This run uses the ASAP7 PDK with modified .lib files. The gates' delay, capacitance and power values were changed, so the results differ from those of the original ASAP7. The other PDK files (.lef, .gds, wire RC) are unchanged.

**src/rtl/alu_issue_ctrl.sv**
```systemverilog
// alu_issue_ctrl: sequencing front-end for the 8-bit ALU.
// Accepts an instruction, reads two operands from the internal register file,
// presents them to the ALU, captures the result and writes it back.
// Optional build macro: DIV0_TRAP_EN (divide-by-zero traps instead of writing back).
module alu_issue_ctrl #(
    parameter int ADDR_W = 3
) (
    input  logic                  clk,
    input  logic                  rst,
    input  logic                  instr_valid,
    output logic                  instr_ready,
    input  logic [4+3*ADDR_W-1:0] instr,
    input  logic                  host_wr_en,
    input  logic [ADDR_W-1:0]     host_wr_addr,
    input  logic [7:0]            host_wr_data,
    input  logic [ADDR_W-1:0]     dbg_rd_addr,
    output logic [7:0]            dbg_rd_data,
    output logic [7:0]            alu_operand1,
    output logic [7:0]            alu_operand2,
    output logic [3:0]            alu_opcode,
    input  logic [15:0]           alu_result,
    input  logic                  alu_flagC,
    output logic                  done,
    output logic [15:0]           result_out,
    output logic                  flag_c,
    output logic                  flag_z,
    output logic                  div0_err
);

    localparam int IW   = 4 + 3 * ADDR_W;
    localparam int NREG = 1 << ADDR_W;

    localparam logic [1:0] S_IDLE = 2'd0;
    localparam logic [1:0] S_READ = 2'd1;
    localparam logic [1:0] S_EXEC = 2'd2;
    localparam logic [1:0] S_WB   = 2'd3;

    localparam logic [3:0] OP_ADD = 4'b0000;
    localparam logic [3:0] OP_SUB = 4'b0001;
    localparam logic [3:0] OP_MUL = 4'b0010;
    localparam logic [3:0] OP_DIV = 4'b0011;

    logic [1:0]        state_q, state_d;
    logic [3:0]        opcode_q;
    logic [ADDR_W-1:0] rd_q, rs1_q, rs2_q;
    logic [ADDR_W-1:0] rdPlusOne;
    logic [7:0]        regFile_q [NREG];
    logic [7:0]        regFile_d [NREG];
    logic [7:0]        operand1_q, operand2_q;
    logic [3:0]        aluOpcode_q;
    logic [15:0]       wbResult_q;
    logic              wbCarry_q;
    logic              trap_q;
    logic              divTrap;
    logic              done_q;
    logic [15:0]       resultOut_q;
    logic              flagC_q, flagZ_q;
    logic              carryOp;

    assign instr_ready  = (state_q == S_IDLE);
    assign dbg_rd_data  = regFile_q[dbg_rd_addr];
    assign alu_operand1 = operand1_q;
    assign alu_operand2 = operand2_q;
    assign alu_opcode   = aluOpcode_q;
    assign done         = done_q;
    assign result_out   = resultOut_q;
    assign flag_c       = flagC_q;
    assign flag_z       = flagZ_q;
    assign rdPlusOne    = rd_q + ADDR_W'(1);
    assign carryOp      = (opcode_q == OP_ADD) || (opcode_q == OP_SUB);

`ifdef DIV0_TRAP_EN
    logic div0Err_q;

    assign divTrap  = (opcode_q == OP_DIV) && (operand2_q == 8'h00);
    assign div0_err = div0Err_q;

    // Pulse the divide-by-zero error alongside done for a trapped instruction.
    always_ff @(posedge clk) begin
        if (rst) begin
            div0Err_q <= 1'b0;
        end else begin
            div0Err_q <= (state_q == S_WB) && trap_q;
        end
    end
`else
    assign divTrap  = 1'b0;
    assign div0_err = 1'b0;
`endif

    // Advance through accept, operand read, execute and writeback.
    always_comb begin
        state_d = state_q;
        case (state_q)
            S_IDLE:  if (instr_valid) state_d = S_READ;
            S_READ:  state_d = S_EXEC;
            S_EXEC:  state_d = S_WB;
            S_WB:    state_d = S_IDLE;
            default: state_d = S_IDLE;
        endcase
    end

    // Register file next value: host load first, writeback overrides it on a collision.
    always_comb begin
        for (int i = 0; i < NREG; i++) begin
            regFile_d[i] = regFile_q[i];
        end
        if (host_wr_en) begin
            regFile_d[host_wr_addr] = host_wr_data;
        end
        if ((state_q == S_WB) && !trap_q) begin
            regFile_d[rd_q] = wbResult_q[7:0];
            if (opcode_q == OP_MUL) begin
                regFile_d[rdPlusOne] = wbResult_q[15:8];
            end
        end
    end

    // Register file storage; reset clears it and drops any coincident host write.
    always_ff @(posedge clk) begin
        if (rst) begin
            for (int i = 0; i < NREG; i++) begin
                regFile_q[i] <= 8'h00;
            end
        end else begin
            for (int i = 0; i < NREG; i++) begin
                regFile_q[i] <= regFile_d[i];
            end
        end
    end

    // Pipeline datapath: latch the instruction, drive the ALU, capture and retire the result.
    always_ff @(posedge clk) begin
        if (rst) begin
            state_q     <= S_IDLE;
            opcode_q    <= 4'h0;
            rd_q        <= '0;
            rs1_q       <= '0;
            rs2_q       <= '0;
            operand1_q  <= 8'h00;
            operand2_q  <= 8'h00;
            aluOpcode_q <= 4'h0;
            wbResult_q  <= 16'h0000;
            wbCarry_q   <= 1'b0;
            trap_q      <= 1'b0;
            done_q      <= 1'b0;
            resultOut_q <= 16'h0000;
            flagC_q     <= 1'b0;
            flagZ_q     <= 1'b0;
        end else begin
            state_q <= state_d;
            done_q  <= 1'b0;
            case (state_q)
                S_IDLE: begin
                    if (instr_valid) begin
                        opcode_q <= instr[IW-1 -: 4];
                        rd_q     <= instr[3*ADDR_W-1 -: ADDR_W];
                        rs1_q    <= instr[2*ADDR_W-1 -: ADDR_W];
                        rs2_q    <= instr[ADDR_W-1:0];
                    end
                end
                S_READ: begin
                    operand1_q  <= regFile_q[rs1_q];
                    operand2_q  <= regFile_q[rs2_q];
                    aluOpcode_q <= opcode_q;
                end
                S_EXEC: begin
                    wbResult_q <= alu_result;
                    wbCarry_q  <= alu_flagC;
                    trap_q     <= divTrap;
                end
                S_WB: begin
                    done_q <= 1'b1;
                    if (!trap_q) begin
                        resultOut_q <= wbResult_q;
                        flagZ_q     <= (wbResult_q == 16'h0000);
                        if (carryOp) begin
                            flagC_q <= wbCarry_q;
                        end
                    end
                end
                default: ;
            endcase
        end
    end

endmodule
```
**config.mk**
```make
export PLATFORM = asap7
export DESIGN_NAME = alu_issue_ctrl
export DESIGN_NICKNAME = d
export VERILOG_FILES = /design/src/rtl/alu_issue_ctrl.sv
export SDC_FILE = /design/constraint.sdc
export NUM_CORES = 1
export LEC_CHECK = 0
export CORE_MARGIN = 1
export CORE_UTILIZATION = 40
export CORNER = TC
export DETAILED_ROUTE_END_ITERATION = 6
export DONT_BUFFER_PORTS = 1
export GPL_TIMING_DRIVEN = 0
export HOLD_SLACK_MARGIN = 6.0
export PLACE_DENSITY = 0.65
export SYNTH_ARGS = -nofsm -noshare
export SYNTH_HDL_FRONTEND = slang
export SYNTH_SLANG_ARGS = --single-unit
export TC_NLDM_LIB_FILES = /design/modified/asap7sc7p5t_AO_RVT_TT_nldm_211120.lib /design/modified/asap7sc7p5t_INVBUF_RVT_TT_nldm_220122.lib /design/modified/asap7sc7p5t_OA_RVT_TT_nldm_211120.lib /design/modified/asap7sc7p5t_SIMPLE_RVT_TT_nldm_211120.lib /design/modified/asap7sc7p5t_SEQ_RVT_TT_nldm_220123.lib
```
**constraint.sdc**
```tcl
# times in ps, capacitances in fF
create_clock -name clk -period 250 [get_ports clk]
set_input_delay 37.5 -clock clk [delete_from_list [all_inputs] [get_ports clk]]
set_output_delay 37.5 -clock clk [all_outputs]
set_load 1 [all_outputs]
```
**asap7_excerpts/config.mk**
```make
# Some lines of asap7/config.mk
# A value set with ?= is a default, which the design's own settings replace.
export DONT_USE_CELLS          = *x1p*_ASAP7* *xp*_ASAP7*
export DONT_USE_CELLS          += SDF* ICG*
export PLACE_DENSITY ?= 0.60
export MIN_ROUTING_LAYER       ?= M2
export MIN_CLK_ROUTING_LAYER   ?= M4
export MAX_ROUTING_LAYER       ?= M7
```
**asap7_excerpts/tech.lef**
```lef
# Some lines of asap7/lef/asap7_tech_1x_201209.lef
LAYER M1
  TYPE ROUTING ;
  DIRECTION VERTICAL ;
  PITCH 0.036 ;
  WIDTH 0.018 ;
END M1
LAYER M2
  TYPE ROUTING ;
  DIRECTION HORIZONTAL ;
  WIDTH 0.018 ;
  PITCH 0.045 0.036 ;
END M2
LAYER M3
  TYPE ROUTING ;
  DIRECTION VERTICAL ;
  PITCH 0.036 ;
  WIDTH 0.018 ;
END M3
LAYER M4
  TYPE ROUTING ;
  DIRECTION HORIZONTAL ;
  PITCH 0.048 ;
  WIDTH 0.024 ;
END M4
LAYER M5
  TYPE ROUTING ;
  DIRECTION VERTICAL ;
  PITCH 0.048 ;
  WIDTH 0.024 ;
END M5
LAYER M6
  TYPE ROUTING ;
  DIRECTION HORIZONTAL ;
  PITCH 0.064 ;
  WIDTH 0.032 ;
END M6
LAYER M7
  TYPE ROUTING ;
  DIRECTION VERTICAL ;
  PITCH 0.064 ;
  WIDTH 0.032 ;
  TYPE ROUTING ;
  DIRECTION VERTICAL ;
END M7
# Some lines of asap7/lef/asap7sc7p5t_28_R_1x_220121a.lef
SITE asap7sc7p5t
  CLASS CORE ;
  SIZE 0.054 BY 0.270 ;
END asap7sc7p5t
```
**asap7_excerpts/setRC.tcl**
```tcl
# Some lines of asap7/setRC.tcl
# kohm/um and fF/um, for estimates until the routed wires are extracted.
set_layer_rc -layer M2 -resistance 4.62311E-02 -capacitance 1.84542E-01
set_layer_rc -layer M3 -resistance 3.63251E-02 -capacitance 1.53955E-01
set_layer_rc -layer M4 -resistance 2.03083E-02 -capacitance 1.89434E-01
set_layer_rc -layer M5 -resistance 1.93005E-02 -capacitance 1.71593E-01
set_layer_rc -layer M6 -resistance 1.18619E-02 -capacitance 1.76146E-01
set_layer_rc -layer M7 -resistance 1.25311E-02 -capacitance 1.47030E-01
set_wire_rc -signal -resistance 3.23151E-02 -capacitance 1.73323E-01
set_wire_rc -clock -resistance 5.13971E-02 -capacitance 1.44549E-01
```
**asap7_excerpts/modified/cells.lib**
```liberty
/* modified .lib (not the original values) */
/* Excerpt of the modified library that the flow read. Cells: for some kinds of gate, the type with
   the most total area after synthesis of the first run. It also covers part of the worst setup path
   after synthesis of the first run. Some of that path's arcs have their delay table, with only the
   index points near the path's slews and loads. Where several tables fit an arc's edges, the
   slowest sets its delay; tables that set no delay on this path are left out. The other tables are
   samples, cut to their first index points. Units and nominal conditions, the same in each file,
   are given once. Other cells, attributes and tables are omitted. */
/* /design/modified/asap7sc7p5t_AO_RVT_TT_nldm_211120.lib (modified) */
library (asap7sc7p5t_AO_RVT_TT_nldm_211120) {
  delay_model : table_lookup;
  capacitive_load_unit (1,ff);
  leakage_power_unit : "1pW";
  time_unit : "1ps";
  voltage_unit : "1V";
  nom_voltage : 0.7;
  lu_table_template (delay_template_7x7_x1) {
    variable_1 : input_net_transition;
    variable_2 : total_output_net_capacitance;
  }
  power_lut_template (power_template_7x7_x1) {
    variable_1 : input_transition_time;
    variable_2 : total_output_net_capacitance;
  }
  cell (AO21x1_ASAP7_75t_R) {
    area : 0.08748;
    leakage_power () {
      value : 229.319;
    }
    pin (Y) {
      direction : output;
      function : "(A1 * A2) + (B)";
      timing () {
        related_pin : "A2";
        timing_sense : positive_unate;
        timing_type : combinational;
        cell_fall (delay_template_7x7_x1) {
          index_1 ("10, 20");
          index_2 ("0.72, 1.44");
          values ( \
            "16.4599, 18.9062", \
            "18.9043, 21.3438" \
          );
        }
      }
      internal_power () {
        related_pin : "B";
        when : "(!A1 * !A2)";
        rise_power (power_template_7x7_x1) {
          index_1 ("5, 10, 20");
          index_2 ("0.72, 1.44");
          values ( \
            "0.100061, 0.104075", \
            "0.0959429, 0.0997296", \
            "0.0919076, 0.0950991" \
          );
        }
      }
    }
    pin (A1) {
      direction : input;
      capacitance : 0.4337;
    }
    pin (A2) {
      direction : input;
      capacitance : 0.444616;
    }
    pin (B) {
      direction : input;
      capacitance : 0.445175;
    }
  }
  cell (AO32x1_ASAP7_75t_R) {
    area : 0.11664;
    pin (Y) {
      direction : output;
      function : "(A1 * A2 * A3) + (B1 * B2)";
      timing () {
        related_pin : "B2";
        timing_sense : positive_unate;
        timing_type : combinational;
        when : "(A1 * A2 * !A3 * B1)";
        cell_fall (delay_template_7x7_x1) {
          index_1 ("5, 10, 20");
          index_2 ("0.72, 1.44");
          values ( \
            "23.1995, 26.0122", \
            "24.3936, 27.1799", \
            "26.9105, 29.7059" \
          );
        }
      }
    }
    pin (A1) {
      direction : input;
      capacitance : 0.391871;
    }
    pin (A2) {
      direction : input;
      capacitance : 0.32516;
    }
    pin (A3) {
      direction : input;
      capacitance : 0.362955;
    }
    pin (B1) {
      direction : input;
      capacitance : 0.34558;
    }
    pin (B2) {
      direction : input;
      capacitance : 0.312884;
    }
  }
}
/* /design/modified/asap7sc7p5t_INVBUF_RVT_TT_nldm_220122.lib (modified) */
library (asap7sc7p5t_INVBUF_RVT_TT_nldm_211120) {
  lu_table_template (delay_template_7x7_x1) {
    variable_1 : input_net_transition;
    variable_2 : total_output_net_capacitance;
  }
  cell (BUFx2_ASAP7_75t_R) {
    area : 0.0729;
    leakage_power () {
      value : 248.295;
    }
    pin (Y) {
      direction : output;
      function : "A";
    }
    pin (A) {
      direction : input;
      capacitance : 0.496879;
    }
  }
  cell (BUFx3_ASAP7_75t_R) {
    area : 0.08748;
    pin (Y) {
      direction : output;
      function : "A";
      timing () {
        related_pin : "A";
        timing_sense : positive_unate;
        timing_type : combinational;
        cell_fall (delay_template_7x7_x1) {
          index_1 ("5, 10, 20");
          index_2 ("1.44, 2.88");
          values ( \
            "10.1501, 11.5087", \
            "11.1831, 12.5455", \
            "13.4337, 14.7842" \
          );
        }
      }
    }
    pin (A) {
      direction : input;
      capacitance : 0.585519;
    }
  }
  cell (BUFx6f_ASAP7_75t_R) {
    area : 0.1458;
    pin (Y) {
      direction : output;
      function : "A";
      timing () {
        related_pin : "A";
        timing_sense : positive_unate;
        timing_type : combinational;
        cell_fall (delay_template_7x7_x1) {
          index_1 ("20, 40");
          index_2 ("2.88, 5.76, 11.52");
          values ( \
            "12.9688, 14.3221, 16.6205", \
            "16.637, 18.0574, 20.4356" \
          );
        }
      }
    }
    pin (A) {
      direction : input;
      capacitance : 1.11867;
    }
  }
  cell (INVx1_ASAP7_75t_R) {
    area : 0.04374;
    leakage_power () {
      value : 62.4137;
    }
    pin (Y) {
      direction : output;
      function : "!A";
    }
    pin (A) {
      direction : input;
      capacitance : 0.638526;
    }
  }
  cell (INVx2_ASAP7_75t_R) {
    area : 0.05832;
    pin (Y) {
      direction : output;
      function : "!A";
      timing () {
        related_pin : "A";
        timing_sense : negative_unate;
        timing_type : combinational;
        cell_fall (delay_template_7x7_x1) {
          index_1 ("40, 80");
          index_2 ("1.44, 2.88");
          values ( \
            "7.18189, 9.84658", \
            "9.37046, 13.0565" \
          );
        }
      }
    }
    pin (A) {
      direction : input;
      capacitance : 1.22859;
    }
  }
}
/* /design/modified/asap7sc7p5t_OA_RVT_TT_nldm_211120.lib (modified) */
library (asap7sc7p5t_OA_RVT_TT_nldm_211120) {
  lu_table_template (delay_template_7x7_x1) {
    variable_1 : input_net_transition;
    variable_2 : total_output_net_capacitance;
  }
  power_lut_template (power_template_7x7_x1) {
    variable_1 : input_transition_time;
    variable_2 : total_output_net_capacitance;
  }
  cell (OA211x2_ASAP7_75t_R) {
    area : 0.11664;
    leakage_power () {
      value : 369.179;
    }
    pin (Y) {
      direction : output;
      function : "(A1 * B * C) + (A2 * B * C)";
      timing () {
        related_pin : "A1";
        timing_sense : positive_unate;
        timing_type : combinational;
        cell_rise (delay_template_7x7_x1) {
          index_1 ("5, 10, 20");
          index_2 ("1.44, 2.88, 5.76");
          values ( \
            "17.9739, 20.8344, 25.6102", \
            "18.9366, 21.8007, 26.5709", \
            "21.0513, 23.905, 28.6611" \
          );
        }
      }
      internal_power () {
        related_pin : "C";
        when : "(!A1 * A2 * B)";
        rise_power (power_template_7x7_x1) {
          index_1 ("5, 10");
          index_2 ("1.44, 2.88");
          values ( \
            "0.120418, 0.124373", \
            "0.119156, 0.123201" \
          );
        }
      }
    }
    pin (A1) {
      direction : input;
      capacitance : 0.47833;
    }
    pin (A2) {
      direction : input;
      capacitance : 0.50657;
    }
    pin (B) {
      direction : input;
      capacitance : 0.385936;
    }
    pin (C) {
      direction : input;
      capacitance : 0.396365;
    }
  }
}
/* /design/modified/asap7sc7p5t_SIMPLE_RVT_TT_nldm_211120.lib (modified) */
library (asap7sc7p5t_SIMPLE_RVT_TT_nldm_211120) {
  lu_table_template (delay_template_7x7_x1) {
    variable_1 : input_net_transition;
    variable_2 : total_output_net_capacitance;
  }
  cell (AND3x1_ASAP7_75t_R) {
    area : 0.08748;
    leakage_power () {
      value : 241.824;
    }
    pin (Y) {
      direction : output;
      function : "(A * B * C)";
      timing () {
        related_pin : "A";
        timing_sense : positive_unate;
        timing_type : combinational;
        cell_rise (delay_template_7x7_x1) {
          index_1 ("5, 10, 20");
          index_2 ("0.72, 1.44");
          values ( \
            "17.0845, 20.0348", \
            "18.0952, 21.0824", \
            "20.3308, 23.2321" \
          );
        }
      }
    }
    pin (A) {
      direction : input;
      capacitance : 0.631038;
    }
    pin (B) {
      direction : input;
      capacitance : 0.591726;
    }
    pin (C) {
      direction : input;
      capacitance : 0.59095;
    }
  }
  cell (NAND2x1_ASAP7_75t_R) {
    area : 0.08748;
    leakage_power () {
      value : 223.527;
    }
    pin (Y) {
      direction : output;
      function : "(!A) + (!B)";
      timing () {
        related_pin : "A";
        timing_sense : negative_unate;
        timing_type : combinational;
        cell_rise (delay_template_7x7_x1) {
          index_1 ("5, 10");
          index_2 ("0.72, 1.44");
          values ( \
            "5.70741, 7.33772", \
            "6.65088, 8.3347" \
          );
        }
      }
    }
    pin (A) {
      direction : input;
      capacitance : 0.841656;
    }
    pin (B) {
      direction : input;
      capacitance : 0.841781;
    }
  }
  cell (NOR2x1_ASAP7_75t_R) {
    area : 0.08748;
    leakage_power () {
      value : 147.713;
    }
    pin (Y) {
      direction : output;
      function : "(!A * !B)";
      timing () {
        related_pin : "A";
        timing_sense : negative_unate;
        timing_type : combinational;
        cell_rise (delay_template_7x7_x1) {
          index_1 ("5, 10");
          index_2 ("0.72, 1.44");
          values ( \
            "7.21701, 9.39869", \
            "8.38622, 10.5851" \
          );
        }
      }
    }
    pin (A) {
      direction : input;
      capacitance : 0.781061;
    }
    pin (B) {
      direction : input;
      capacitance : 0.7934;
    }
  }
  cell (OR2x2_ASAP7_75t_R) {
    area : 0.08748;
    leakage_power () {
      value : 175.718;
    }
    pin (Y) {
      direction : output;
      function : "(A) + (B)";
    }
    pin (A) {
      direction : input;
      capacitance : 0.420575;
    }
    pin (B) {
      direction : input;
      capacitance : 0.432234;
    }
  }
  cell (OR4x1_ASAP7_75t_R) {
    area : 0.10206;
    pin (Y) {
      direction : output;
      function : "(A) + (B) + (C) + (D)";
      timing () {
        related_pin : "C";
        timing_sense : positive_unate;
        timing_type : combinational;
        cell_fall (delay_template_7x7_x1) {
          index_1 ("5, 10, 20");
          index_2 ("0.72, 1.44, 2.88");
          values ( \
            "34.1744, 38.0351, 44.3204", \
            "35.171, 39.0382, 45.3146", \
            "37.0915, 40.9731, 47.2326" \
          );
        }
      }
    }
    pin (A) {
      direction : input;
      capacitance : 0.494825;
    }
    pin (B) {
      direction : input;
      capacitance : 0.45804;
    }
    pin (C) {
      direction : input;
      capacitance : 0.454655;
    }
    pin (D) {
      direction : input;
      capacitance : 0.470803;
    }
  }
  cell (TIELOx1_ASAP7_75t_R) {
    area : 0.04374;
    leakage_power () {
      value : 2.45027;
    }
    pin (L) {
      direction : output;
      function : "0";
    }
  }
}
/* /design/modified/asap7sc7p5t_SEQ_RVT_TT_nldm_220123.lib (modified) */
library (asap7sc7p5t_SEQ_RVT_TT_nldm_220123) {
  lu_table_template (delay_template_7x7) {
    variable_1 : input_net_transition;
    variable_2 : total_output_net_capacitance;
  }
  power_lut_template (passive_power_template_7x1) {
    variable_1 : input_transition_time;
  }
  cell (DFFHQNx1_ASAP7_75t_R) {
    area : 0.2916;
    leakage_power () {
      value : 447.987;
    }
    pin (QN) {
      direction : output;
      function : "IQN";
      timing () {
        related_pin : "CLK";
        timing_sense : non_unate;
        timing_type : rising_edge;
        cell_rise (delay_template_7x7) {
          index_1 ("5, 10");
          index_2 ("1.44, 2.88, 5.76");
          values ( \
            "42.442, 48.9498, 59.862", \
            "43.8616, 50.3708, 61.2816" \
          );
        }
      }
    }
    pin (CLK) {
      direction : input;
      capacitance : 0.512715;
      internal_power () {
        when : "(!D * !QN)";
        fall_power (passive_power_template_7x1) {
          index_1 ("5, 10, 20");
          values ( \
            "0.453331, 0.45062, 0.44596" \
          );
        }
      }
    }
    pin (D) {
      direction : input;
      capacitance : 0.603528;
    }
    ff (IQN,IQNN) {
      clocked_on : "CLK";
      next_state : "!D";
    }
  }
}
```
The following results are with the modified .lib, not the original.
# The excerpt's cells in the synthesized netlist of the first run
synth_cell_usage:
  columns: ["lib_cell", "count", "area_um2"]
  rows:
  - ["DFFHQNx1", 135, 39.366]
  - ["OA211x2", 126, 14.697]
  - ["AO21x1", 161, 14.084]
  - ["NAND2x1", 140, 12.247]
  - ["BUFx2", 145, 10.570]
  - ["INVx1", 118, 5.161]
  - ["NOR2x1", 59, 5.161]
  - ["OR2x2", 36, 3.149]
  - ["AND3x1", 32, 2.799]
  - ["OR4x1", 25, 2.552]
  - ["AO32x1", 14, 1.633]
  - ["BUFx3", 5, 0.437]
  - ["BUFx6f", 1, 0.146]
  - ["INVx2", 1, 0.058]
  - ["TIELOx1", 1, 0.044]
  - ["other types (13)", 239, 27.381]
  - ["all cells", 1238, 139.487]

# Cell delays on the worst setup path before layout of the first run
# No wires, ideal clock.
synth_path_start:
  path_kind: "register to register"
  launch_clk_at_ps: 0.0
synth_arcs:
  columns: ["lib_cell", "pins", "edge_in_out", "in_slew_ps", "output_load_fF", "arc_delay_ps", "out_arrival_ps"]
  rows:
  - ["DFFHQNx1", "CLK->QN", "rise->rise", 0.0, 4.39, 53.3, 53.3]
  - ["INVx2", "A->Y", "rise->fall", 40.6, 1.41, 7.2, 60.4]
  - ["OR3x2", "A->Y", "fall->fall", 7.8, 4.30, 38.7, 99.1]
  - ["BUFx6f", "A->Y", "fall->fall", 23.1, 4.57, 14.3, 113.4]
  - ["OR4x1", "C->Y", "fall->fall", 6.2, 0.77, 34.7, 148.1]
  - ["AO21x1", "A2->Y", "fall->fall", 13.7, 0.31, 16.0, 164.0]
  - ["AO32x1", "B2->Y", "fall->fall", 5.9, 0.59, 22.9, 186.9]
  - ["BUFx3", "A->Y", "fall->fall", 9.0, 0.60, 10.2, 197.1]
synth_path_end:
  arrival_ps: 197.1
  required_time_ps: 246.4
  path_slack_ps: 49.2

The following results are with the modified .lib, not the original.
==> results of run 1 <==
## layout by cell type, fill, tap and decap left out, drive strengths merged, types with 28 or more instances in the layout
cell,instances
OAI22,28
DFFHQN,135
NOR2,59
OA211,126
OA21,69
OR2,36
NAND2,141
INV,128
AO21,161
AND3,32
BUF,221
## state kept, by name (all words and copies together), names as in the netlist
signal and cells:
flag_z 1, wbCarry_q 1, flag_c 1, rd_q 3, alu_operand1 8, opcode_q 4, regFile_q 64, alu_operand2 8
rs2_q 3, done 1, rs1_q 3, wbResult_q 16, alu_opcode 4, state_q 2, result_out 16
## worst max-delay path: cells and delay by family, from the launching register on
family          cells  cell delay [ps]
simple gates        2               76
flops               1               59
buf+inv             3               41
compound gates      2               41
## per-layer routing
layer / part of all wire / up-vias / global-route usage
M2: 0.37 / 6400 / 0.265
M1: - / 4439 / -
M5: 0.033 / 4 / 0.0268
M7: 0.0014 / - / 0.00157
M4: 0.12 / 121 / 0.0366
M3: 0.48 / 1038 / 0.236
M6: 0.00094 / 2 / 0
## final cells by class
cell class | instances | area (um2)
tie cells | 1 | 0.0437
clock buffers | 21 | 4.23
fillers | 1784 | 189
repair buffers | 49 | 3.57
flip-flops and latches | 135 | 39.4
clock inverters | 11 | 1.47
inverters | 119 | 5.22
plain buffers | 151 | 11.2
well taps | 136 | 3.97
multi-input cells | 832 | 83.7
## power breakdown
part	switching (uW)	leakage [uW]	internal, uW
Combinational	230	0.221	156
Clock	301	0.0130	365
Sequential	23.2	0.0582	546
Total	554	0.292	1070
## stage by stage
step	worst slack (ps)	util	area, um2
6_report	24.0	0.447	153
5_1_grt	20.1	0.447	153
4_1_cts	26.5	0.446	153
3_5_place_dp	34.2	0.419	143
3_3_place_gp	34.3	0.419	143
2_1_floorplan	49.2	-	139
## final timing paths
kind / startpoint / end / cells past startpoint
worst max register to register: opcode_q[0]$_SDFFE_PP0P_ / regFile_q[6][6]$_SDFF_PP0_ / 7
worst max-delay path: opcode_q[0]$_SDFFE_PP0P_ / regFile_q[6][6]$_SDFF_PP0_ / 7
worst min-delay path: instr[9] / opcode_q[0]$_SDFFE_PP0P_ / 2
worst min register to register: result_out[2]$_SDFFE_PP0P_ / result_out[2]$_SDFFE_PP0P_ / 1
## what timing repair did
item,4_1_cts,5_1_grt
hold buffers,46,3
endpoints found under the hold margin,32,3
setup buffers,0,0
gates resized for setup,0,0
## cells by family (layout without fill, tap and decap cells)
family / count (synthesis) / count (layout)
buffers and inverters: 270 / 351
other: 1 / 1
AOI/OAI and AO/OA: 481 / 481
DFF: 135 / 135
and+or+nand+nor: 351 / 351
==> results.yml, run 1 <==
power_and_ir_drop:
  power_density_nw_per_um2: 10600
  ir_drop_mv: 4.67
  leakage_uw: 0.292
  power_uw: 1620
synthesis:
  synth_cell_type_count: 28
  netlist_top_cells_count: "AO21x1 (161), BUFx2 (145), NAND2x1 (140), DFFHQNx1 (135), OA211x2 (126)"
  ys_seq_area_frac: 0.282
  syn_inst: 1238
  netlist.top_cell.by_area: "DFFHQNx1"
  ys_warn_count: 1
  synth_top_area_share: 0.282
  yosys.area_share.adder: 0
  avgSynthCellArea_um2: 0.113
  yosysMostFrequentCell: "AO21x1"
  synthSimpleGateAreaFrac: 0.229
  synth_xor_area_frac: 0
  yosys_most_used_dff: "DFFHQNx1"
  netlist_area_um2: 139
  synth_compound_area_frac: 0.371
  synth_fp_nets: 1286
  synthTopCellsByArea: "DFFHQNx1 (28%), OA211x2 (11%), AO21x1 (10%), NAND2x1 (8.8%), BUFx2 (7.6%)"
  synth-seq-cells: 135
  synth_comb_area_leader: "compound AO/OA/AOI/OAI gates"
  async_reset_ff_frac: 0
layout:
  nets: 1354
  syn2layout_area_growth_pct: 9.49
  antenna_cells: 0
  drive_gt1_frac: 0.365
  final_cells: 1455
sta:
  slew_headroom: 0.805
  rsz0062_at_grt: "no"
  post-route-period-util: 0.904
  hold_slack_ps: 7.94
  max_slew.worst_pin.slew_ps: 62.4
  min_period_ps: 226
  hold_viol_final: 0
  setup_tns_ps: 0
  finalSetupViolCount: 0
  drv_slew: 0
  fmax_ghz: 4.42
  finalClockSkew_ps: 4.36
drt:
  dr_total_vias: 12000
  avgRoutedWirePerCell_um: 2.93
  via_per_inst: 8.25
  routed_wl_mm: 4.27
  drc: 0
  drt_iter0_drc: 317
  route.m3.wl_mm: 2.03
  drt-pass1-iter-count: 4
  postRouteAntennaNets: 0
  wl_m4_um: 518
  wl_m2_mm: 1.57
critical_path:
  crit_required_ps: 294
  worstSetupPathType: "flop to flop"
  worstPathArrival_ps: 270
  reg2reg_slack_ps: 24
  end_kind: "flop"
  path_max_fanout: 10
  crit_path_cell_trace: "INVx2 -> OR3x2 -> BUFx3 -> OR3x1 -> AO21x1 -> AO32x1 -> BUFx2"
  critPathLaunchType: "flop"
  crit_path_top_delay_cell: "DFFHQNx1"
  critPathMaxStageDelay_ps: 59
place:
  gp_congestion: 0.632
  dp_cells: 1374
  dp_hpwl_mm: 3.24
  place.port_buffers: 0
cts:
  clk_pin_slew_ps: 10
  cts_made_buffers: 17
  clk_path_buf_depth: 2
  cts_tree: "built"
  htreeDepth: 4
  clockRootBuffer: "BUFx4"
  clk_latency_ps: 50
  clkSinkCount: 135
global_routing:
  grt_use_total: 0.116
  grt_pass1_wl_mm: 6.05
  grt_max_degree: 17
  grt_pass1_vias: 10300
  overflow: 0
floorplanning:
  row_count: 68
  chipWidth_um: 20.7
  dieArea_um2: 427
  initial_utilization: 0.408
  die_h_um: 20.7
  coreArea_um2: 342
  top_level_ports: 97
min_path:
  hold_path.class: "input port to flop"
job:
  cap_violations: 0
run_status:
  status: "complete, no violations"
No activity file was read; power rests on OpenSTA's default activity.
==> run 2: changes to the inputs <==
--- a/config.mk
+++ b/config.mk
@@ -5,14 +5,16 @@
 export SDC_FILE = /design/constraint.sdc
 export NUM_CORES = 1
 export LEC_CHECK = 0
+export CELL_PAD_IN_SITES_DETAIL_PLACEMENT = 0
+export CELL_PAD_IN_SITES_GLOBAL_PLACEMENT = 1
 export CORE_MARGIN = 1
-export CORE_UTILIZATION = 40
+export CORE_UTILIZATION = 48
 export CORNER = TC
 export DETAILED_ROUTE_END_ITERATION = 6
 export DONT_BUFFER_PORTS = 1
 export GPL_TIMING_DRIVEN = 0
 export HOLD_SLACK_MARGIN = 6.0
-export PLACE_DENSITY = 0.65
+export PLACE_DENSITY = 0.88
 export SYNTH_ARGS = -nofsm -noshare
 export SYNTH_HDL_FRONTEND = slang
 export SYNTH_SLANG_ARGS = --single-unit
==> constraint.sdc (replaced) <==
# times in ps, capacitances in fF
create_clock -name clk -period 250 [get_ports clk]
set_input_delay 0 -clock clk [delete_from_list [all_inputs] [get_ports clk]]
set_output_delay 0 -clock clk [all_outputs]
set_load 1 [all_outputs]
The following results are with the modified .lib, not the original.
==> run 2 against run 1 <==
  * Clock power up 3.2%
  * Via count up 7.2%
  * Setup slack worse by 1.8 ps
  * Die area down 15%
  * Non-clock buffer count up 166
  * Clock skew up 4.8 ps
  * Sequential share of layout area down 1.9 points
  * Final cell count up 11%
  * Global-route usage up 2.6 points
  * Worst hold slack worse by 1.3 ps
  * Critical path type unchanged
  * Largest cell class unchanged
==> results.yml, run 2 (synthesis results as in run 1) <==
place:
  dp_hpwl_mm: 3.12
  gp_congestion: 0.607
  place.port_buffers: 0
critical_path:
  path_buf_inv: 3
  r2r.worst_path.cells: 7
  crit_required_ps: 292
  reg2reg_slack_ps: 22
  crit_path_start: "opcode_q[0]$_SDFFE_PP0P_"
  crit_path_cell_trace: "INVx2 -> OR3x2 -> BUFx3 -> OR3x1 -> AO21x1 -> AO32x1 -> BUFx2"
  r2r-start: "opcode_q[0]$_SDFFE_PP0P_"
  path_max_fanout: 10
  worstPathArrival_ps: 269
  crit_path_top_delay_cell: "DFFHQNx1"
  end_kind: "flop"
  critPathMaxStageDelay_ps: 58
  path_delay_family: "simple AND/OR/NAND/NOR gates"
  worstReg2RegEnd: "regFile_q[6][6]$_SDFF_PP0_"
  worstSetupPathType: "flop to flop"
  critPathLaunchType: "flop"
  worst-path-stages: 7
global_routing:
  grt_use_m2: 0.325
  grt_busiest_layer: "M2"
  grt_pass1_wl_mm: 6.29
  use_m3: 0.295
  overflow: 0
  grt_max_degree: 17
  grt.m4_usage: 0.0368
  grt_pass1_vias: 11000
  grt_use_total: 0.142
sta:
  drv_slew: 0
  finalSetupViolCount: 0
  finalClockSkew_ps: 9.19
  hold_viol_final: 0
  slew_headroom: 0.804
  fmax_ghz: 4.39
  setup_tns_ps: 0
  post-route-period-util: 0.911
  rsz0062_at_grt: "no"
  min_period_ps: 228
  max_slew.worst_pin.slew_ps: 62.6
cts:
  htreeDepth: 4
  clk_latency_ps: 52
  post-cts-setup-buffers: 0
  clk_path_buf_depth: 2
  clkSinkCount: 135
  cts_resized: 0
  clockRootBuffer: "BUFx4"
  cts_tree: "built"
  clk_pin_slew_ps: 10
  cts_made_buffers: 17
run_status:
  status: "complete, no violations"
drt:
  via_per_inst: 8.00
  drt_iter0_drc: 281
  postRouteAntennaNets: 0
  drt-pass1-iter-count: 4
  avgRoutedWirePerCell_um: 2.71
  routed_wl_mm: 4.37
  dr_total_vias: 12900
  drc: 0
layout:
  final_common_cell: "BUFx2"
  utilization: 0.579
  nets: 1520
  top_register: "regFile_q"
  syn2layout_area_growth_pct: 18.2
  mostFrequentLayoutCells: "BUFx2 (360), AO21x1 (161), NAND2x1 (140), DFFHQNx1 (135), OA211x2 (126)"
  largest_reg_flops: 64
  drive_gt1_frac: 0.436
  antenna_cells: 0
  nFillCells: 1504
floorplanning:
  top_level_ports: 97
  dieArea_um2: 363
  row_count: 62
  chipWidth_um: 19.0
  coreArea_um2: 285
  die_h_um: 19.0
  initial_utilization: 0.490
job:
  cap_violations: 0
min_path:
  min_to: "rs1_q[0]$_SDFFE_PP0P_"
  hold_depth: 6
  holdCritStartpoint: "instr_valid"
  hold_path.class: "input port to flop"
power_and_ir_drop:
  power_density_nw_per_um2: 10300
  ir_drop_mv: 5.85
  leakage_uw: 0.318
[run 2: cell types whose count changed in the layout (fill, tap and decap cells not counted), moves of 2 or more]
cell / delta
BUFx2: +166
INVx6: +3
CKINVDCx6p67: +2
INVx3: -2
INVx5: -2
[run 2: final cells by class]
type | count | area [um2] | area share
multi-input combinational | 832 | 83.7 | 0.508
clock inverter | 12 | 1.94 | 0.0118
sequential | 135 | 39.4 | 0.239
inverter | 119 | 5.22 | 0.0317
timing repair buffer | 215 | 15.7 | 0.0951
clock buffer | 20 | 4.11 | 0.0249
tie | 1 | 0.0437 | 0.000265
tap | 124 | 3.62 | 0.0219
buffer | 151 | 11.2 | 0.0677
[run 2: timing repair]
action | 4_1_cts | 5_1_grt
setup endpoints to repair | 0 | 0
hold endpoints to repair | 120 | 12
hold buffers | 204 | 11
[run 2: routing by layer]
metal  vias to the layer above  share of wire  wire [um]
M3                        1184           0.48       2120
M6                           0              0          0
M4                         134           0.13        567
M5                           0          0.034        147
M2                        6785           0.35       1530
M7                           -              0          0
M1                        4771              -          -
[run 2: power by group]
group | leakage [uW] | internal (uW) | switching (uW)
logic | 0.247 | 194 | 243
clock network | 0.0132 | 363 | 324
registers | 0.0582 | 545 | 23.1
[run 2: per-stage QoR]
step / instance area [um2] / instances / hold slack [ps] / worst slack (ps) / total power, uW
floorplan: 139 / 1238 / 11.8 / 49.2 / 873
global placement: 143 / 1362 / 11.9 / 34.0 / 937
global route: 165 / 1609 / 6.04 / 19.2 / 1730
detailed placement: 143 / 1362 / 12.0 / 33.0 / 940
finish: 165 / 1609 / 6.67 / 22.2 / 1690
CTS: 164 / 1598 / 6.18 / 26.4 / 1680
[run 2: worst register-to-register path, delay by kind of cell, from the launching register on]
kind	cells	stage delay, ps
compound gates	2	41
buf+inv	3	44
flops	1	58
simple gates	2	75
[run 2: worst max path at each step]
stage                                       endpoint  slack, ps
after global routing      regFile_q[6][6]$_SDFF_PP0_         19
after detailed placement  regFile_q[6][3]$_SDFF_PP0_         33
after CTS                 regFile_q[6][6]$_SDFF_PP0_         26
after global placement    regFile_q[6][3]$_SDFF_PP0_         34
after floorplan           regFile_q[6][3]$_SDFF_PP0_         49
final                     regFile_q[6][6]$_SDFF_PP0_         22
==> run 3: changes to the inputs <==
--- a/config.mk
+++ b/config.mk
@@ -8,13 +8,13 @@
 export CELL_PAD_IN_SITES_DETAIL_PLACEMENT = 0
 export CELL_PAD_IN_SITES_GLOBAL_PLACEMENT = 1
 export CORE_MARGIN = 1
-export CORE_UTILIZATION = 48
+export CORE_UTILIZATION = 35
 export CORNER = TC
 export DETAILED_ROUTE_END_ITERATION = 6
 export DONT_BUFFER_PORTS = 1
 export GPL_TIMING_DRIVEN = 0
 export HOLD_SLACK_MARGIN = 6.0
-export PLACE_DENSITY = 0.88
+export PLACE_DENSITY = 0.7
 export SYNTH_ARGS = -nofsm -noshare
 export SYNTH_HDL_FRONTEND = slang
 export SYNTH_SLANG_ARGS = --single-unit
The following results are with the modified .lib, not the original.
==> run 3 against run 2 <==
  * Core utilization down 16 points
  * Combinational power up 3%
  * Largest cell class unchanged
  * Via count down 0.64%
  * Flip-flop and latch count unchanged
  * Sequential share of layout area down 0.23 points
  * Worst hold slack better by 2.4 ps
==> results.yml, run 3 (synthesis results as in run 1) <==
run_status:
  status: "complete, no violations"
global_routing:
  use_m3: 0.249
  grt.m4_usage: 0.0322
  grt_pass1_vias: 11200
  grt_busiest_layer: "M2"
  overflow: 0
  grt_use_total: 0.119
  grt_pass1_wl_mm: 6.80
  grt_max_degree: 17
  grt_use_m2: 0.265
drt:
  drt_iter0_drc: 260
  routed_wl_mm: 4.81
  avgRoutedWirePerCell_um: 2.91
  dr_total_vias: 12800
  via_per_inst: 7.75
  drt-pass1-iter-count: 4
  postRouteAntennaNets: 0
  drc: 0
layout:
  largest_reg_flops: 64
  utilization: 0.424
  mostFrequentLayoutCells: "BUFx2 (380), AO21x1 (161), NAND2x1 (140), DFFHQNx1 (135), OA211x2 (126)"
  nFillCells: 2088
  top_register: "regFile_q"
  final_common_cell: "BUFx2"
  nets: 1540
  drive_gt1_frac: 0.443
  antenna_cells: 0
  syn2layout_area_growth_pct: 19.3
  final_cells: 1651
place:
  dp_cells: 1384
  gp_congestion: 0.581
  dp_hpwl_mm: 3.51
  place.port_buffers: 0
floorplanning:
  top_level_ports: 97
  die_h_um: 22.0
  row_count: 73
  dieArea_um2: 482
  coreArea_um2: 393
  initial_utilization: 0.355
  chipWidth_um: 22.0
power_and_ir_drop:
  ir_drop_mv: 5.23
  leakage_uw: 0.322
  power_density_nw_per_um2: 10200
  power_uw: 1700
cts:
  clk_path_buf_depth: 2
  clockRootBuffer: "BUFx4"
  cts_tree: "built"
  post-cts-setup-buffers: 0
  clk_latency_ps: 53
  clkSinkCount: 135
  htreeDepth: 4
  clk_pin_slew_ps: 10
  cts_made_buffers: 17
sta:
  min_period_ps: 228
  setup_tns_ps: 0
  fmax_ghz: 4.39
  max_slew.worst_pin.slew_ps: 63.6
  rsz0062_at_grt: "no"
  finalSetupViolCount: 0
  drv_slew: 0
  slew_headroom: 0.801
  post-route-period-util: 0.911
  hold_slack_ps: 9.08
  hold_viol_final: 0
  finalClockSkew_ps: 8.73
critical_path:
  crit_path_cell_trace: "INVx2 -> OR3x2 -> BUFx6f -> OR4x1 -> AO21x1 -> AO32x1 -> BUFx3"
  crit_path_top_delay_cell: "DFFHQNx1"
  critPathLaunchType: "flop"
  worstPathArrival_ps: 273
  crit_required_ps: 295
  worstSetupPathType: "flop to flop"
  end_kind: "flop"
  critPathMaxStageDelay_ps: 58
  path_buf_inv: 3
  path_max_fanout: 10
  path_delay_family: "simple AND/OR/NAND/NOR gates"
job:
  cap_violations: 0
min_path:
  hold_path.class: "input port to flop"
run 3: changes by cell type in the layout (fill, tap and decap cells not counted), sizes merged:
cell / change
BUF: +22
CKINVDC: -2
run 3: path summary, 6_finish.rpt:
path                                 to  depth (start not counted)  slack (ps)                       start
max reg2reg  regFile_q[6][4]$_SDFF_PP0_                          7          22    opcode_q[0]$_SDFFE_PP0P_
max          regFile_q[6][4]$_SDFF_PP0_                          7          22    opcode_q[0]$_SDFFE_PP0P_
min reg2reg  result_out[6]$_SDFFE_PP0P_                          1          41  result_out[6]$_SDFFE_PP0P_
min            opcode_q[3]$_SDFFE_PP0P_                          6           9                   instr[12]
run 3: report_power, final:
| part | internal [uW] | switching [uW] |
|---|---|---|
| Sequential | 546 | 23.6 |
| Clock | 372 | 306 |
| Combinational | 200 | 251 |
run 3: timing repair:
| item | 4_1_cts | 5_1_grt |
|---|---|---|
| gates resized for setup | 0 | 0 |
| endpoints found under the hold margin | 117 | 1 |
| hold buffers | 234 | 1 |
run 3: worst register-to-register path: stages (launching register included):
cell and delay (ps):
DFFHQNx1 58, INVx2 9, OR3x2 44, BUFx6f 20, OR4x1 40, AO21x1 18, AO32x1 24, BUFx3 10
run 3: area by class of cell:
class | instances | area, um2 | area share
buffer | 151 | 11.2 | 0.0670
clock buffer | 22 | 4.36 | 0.0262
clock inverter | 10 | 1.21 | 0.00727
inverter | 119 | 5.22 | 0.0314
multi-input combinational | 832 | 83.7 | 0.503
sequential | 135 | 39.4 | 0.237
tap | 146 | 4.26 | 0.0256
tie | 1 | 0.0437 | 0.000263
timing repair buffer | 235 | 17.1 | 0.103
run 3: per-stage QoR:
| stage | worst slack, ps | cell area (um2) |
|---|---|---|
| after floorplan | 49.2 | 139 |
| after global placement | 29.9 | 144 |
| after detailed placement | 31.0 | 144 |
| after CTS | 24.9 | 166 |
| after global routing | 18.6 | 166 |
| final | 22.3 | 166 |
run 3: layer usage:
metal | vias up | routed length, um
M5 | 2 | 128
M4 | 108 | 445
M7 | - | 0
M3 | 915 | 2370
M1 | 4811 | -
M2 | 6956 | 1870
M6 | 0 | 0
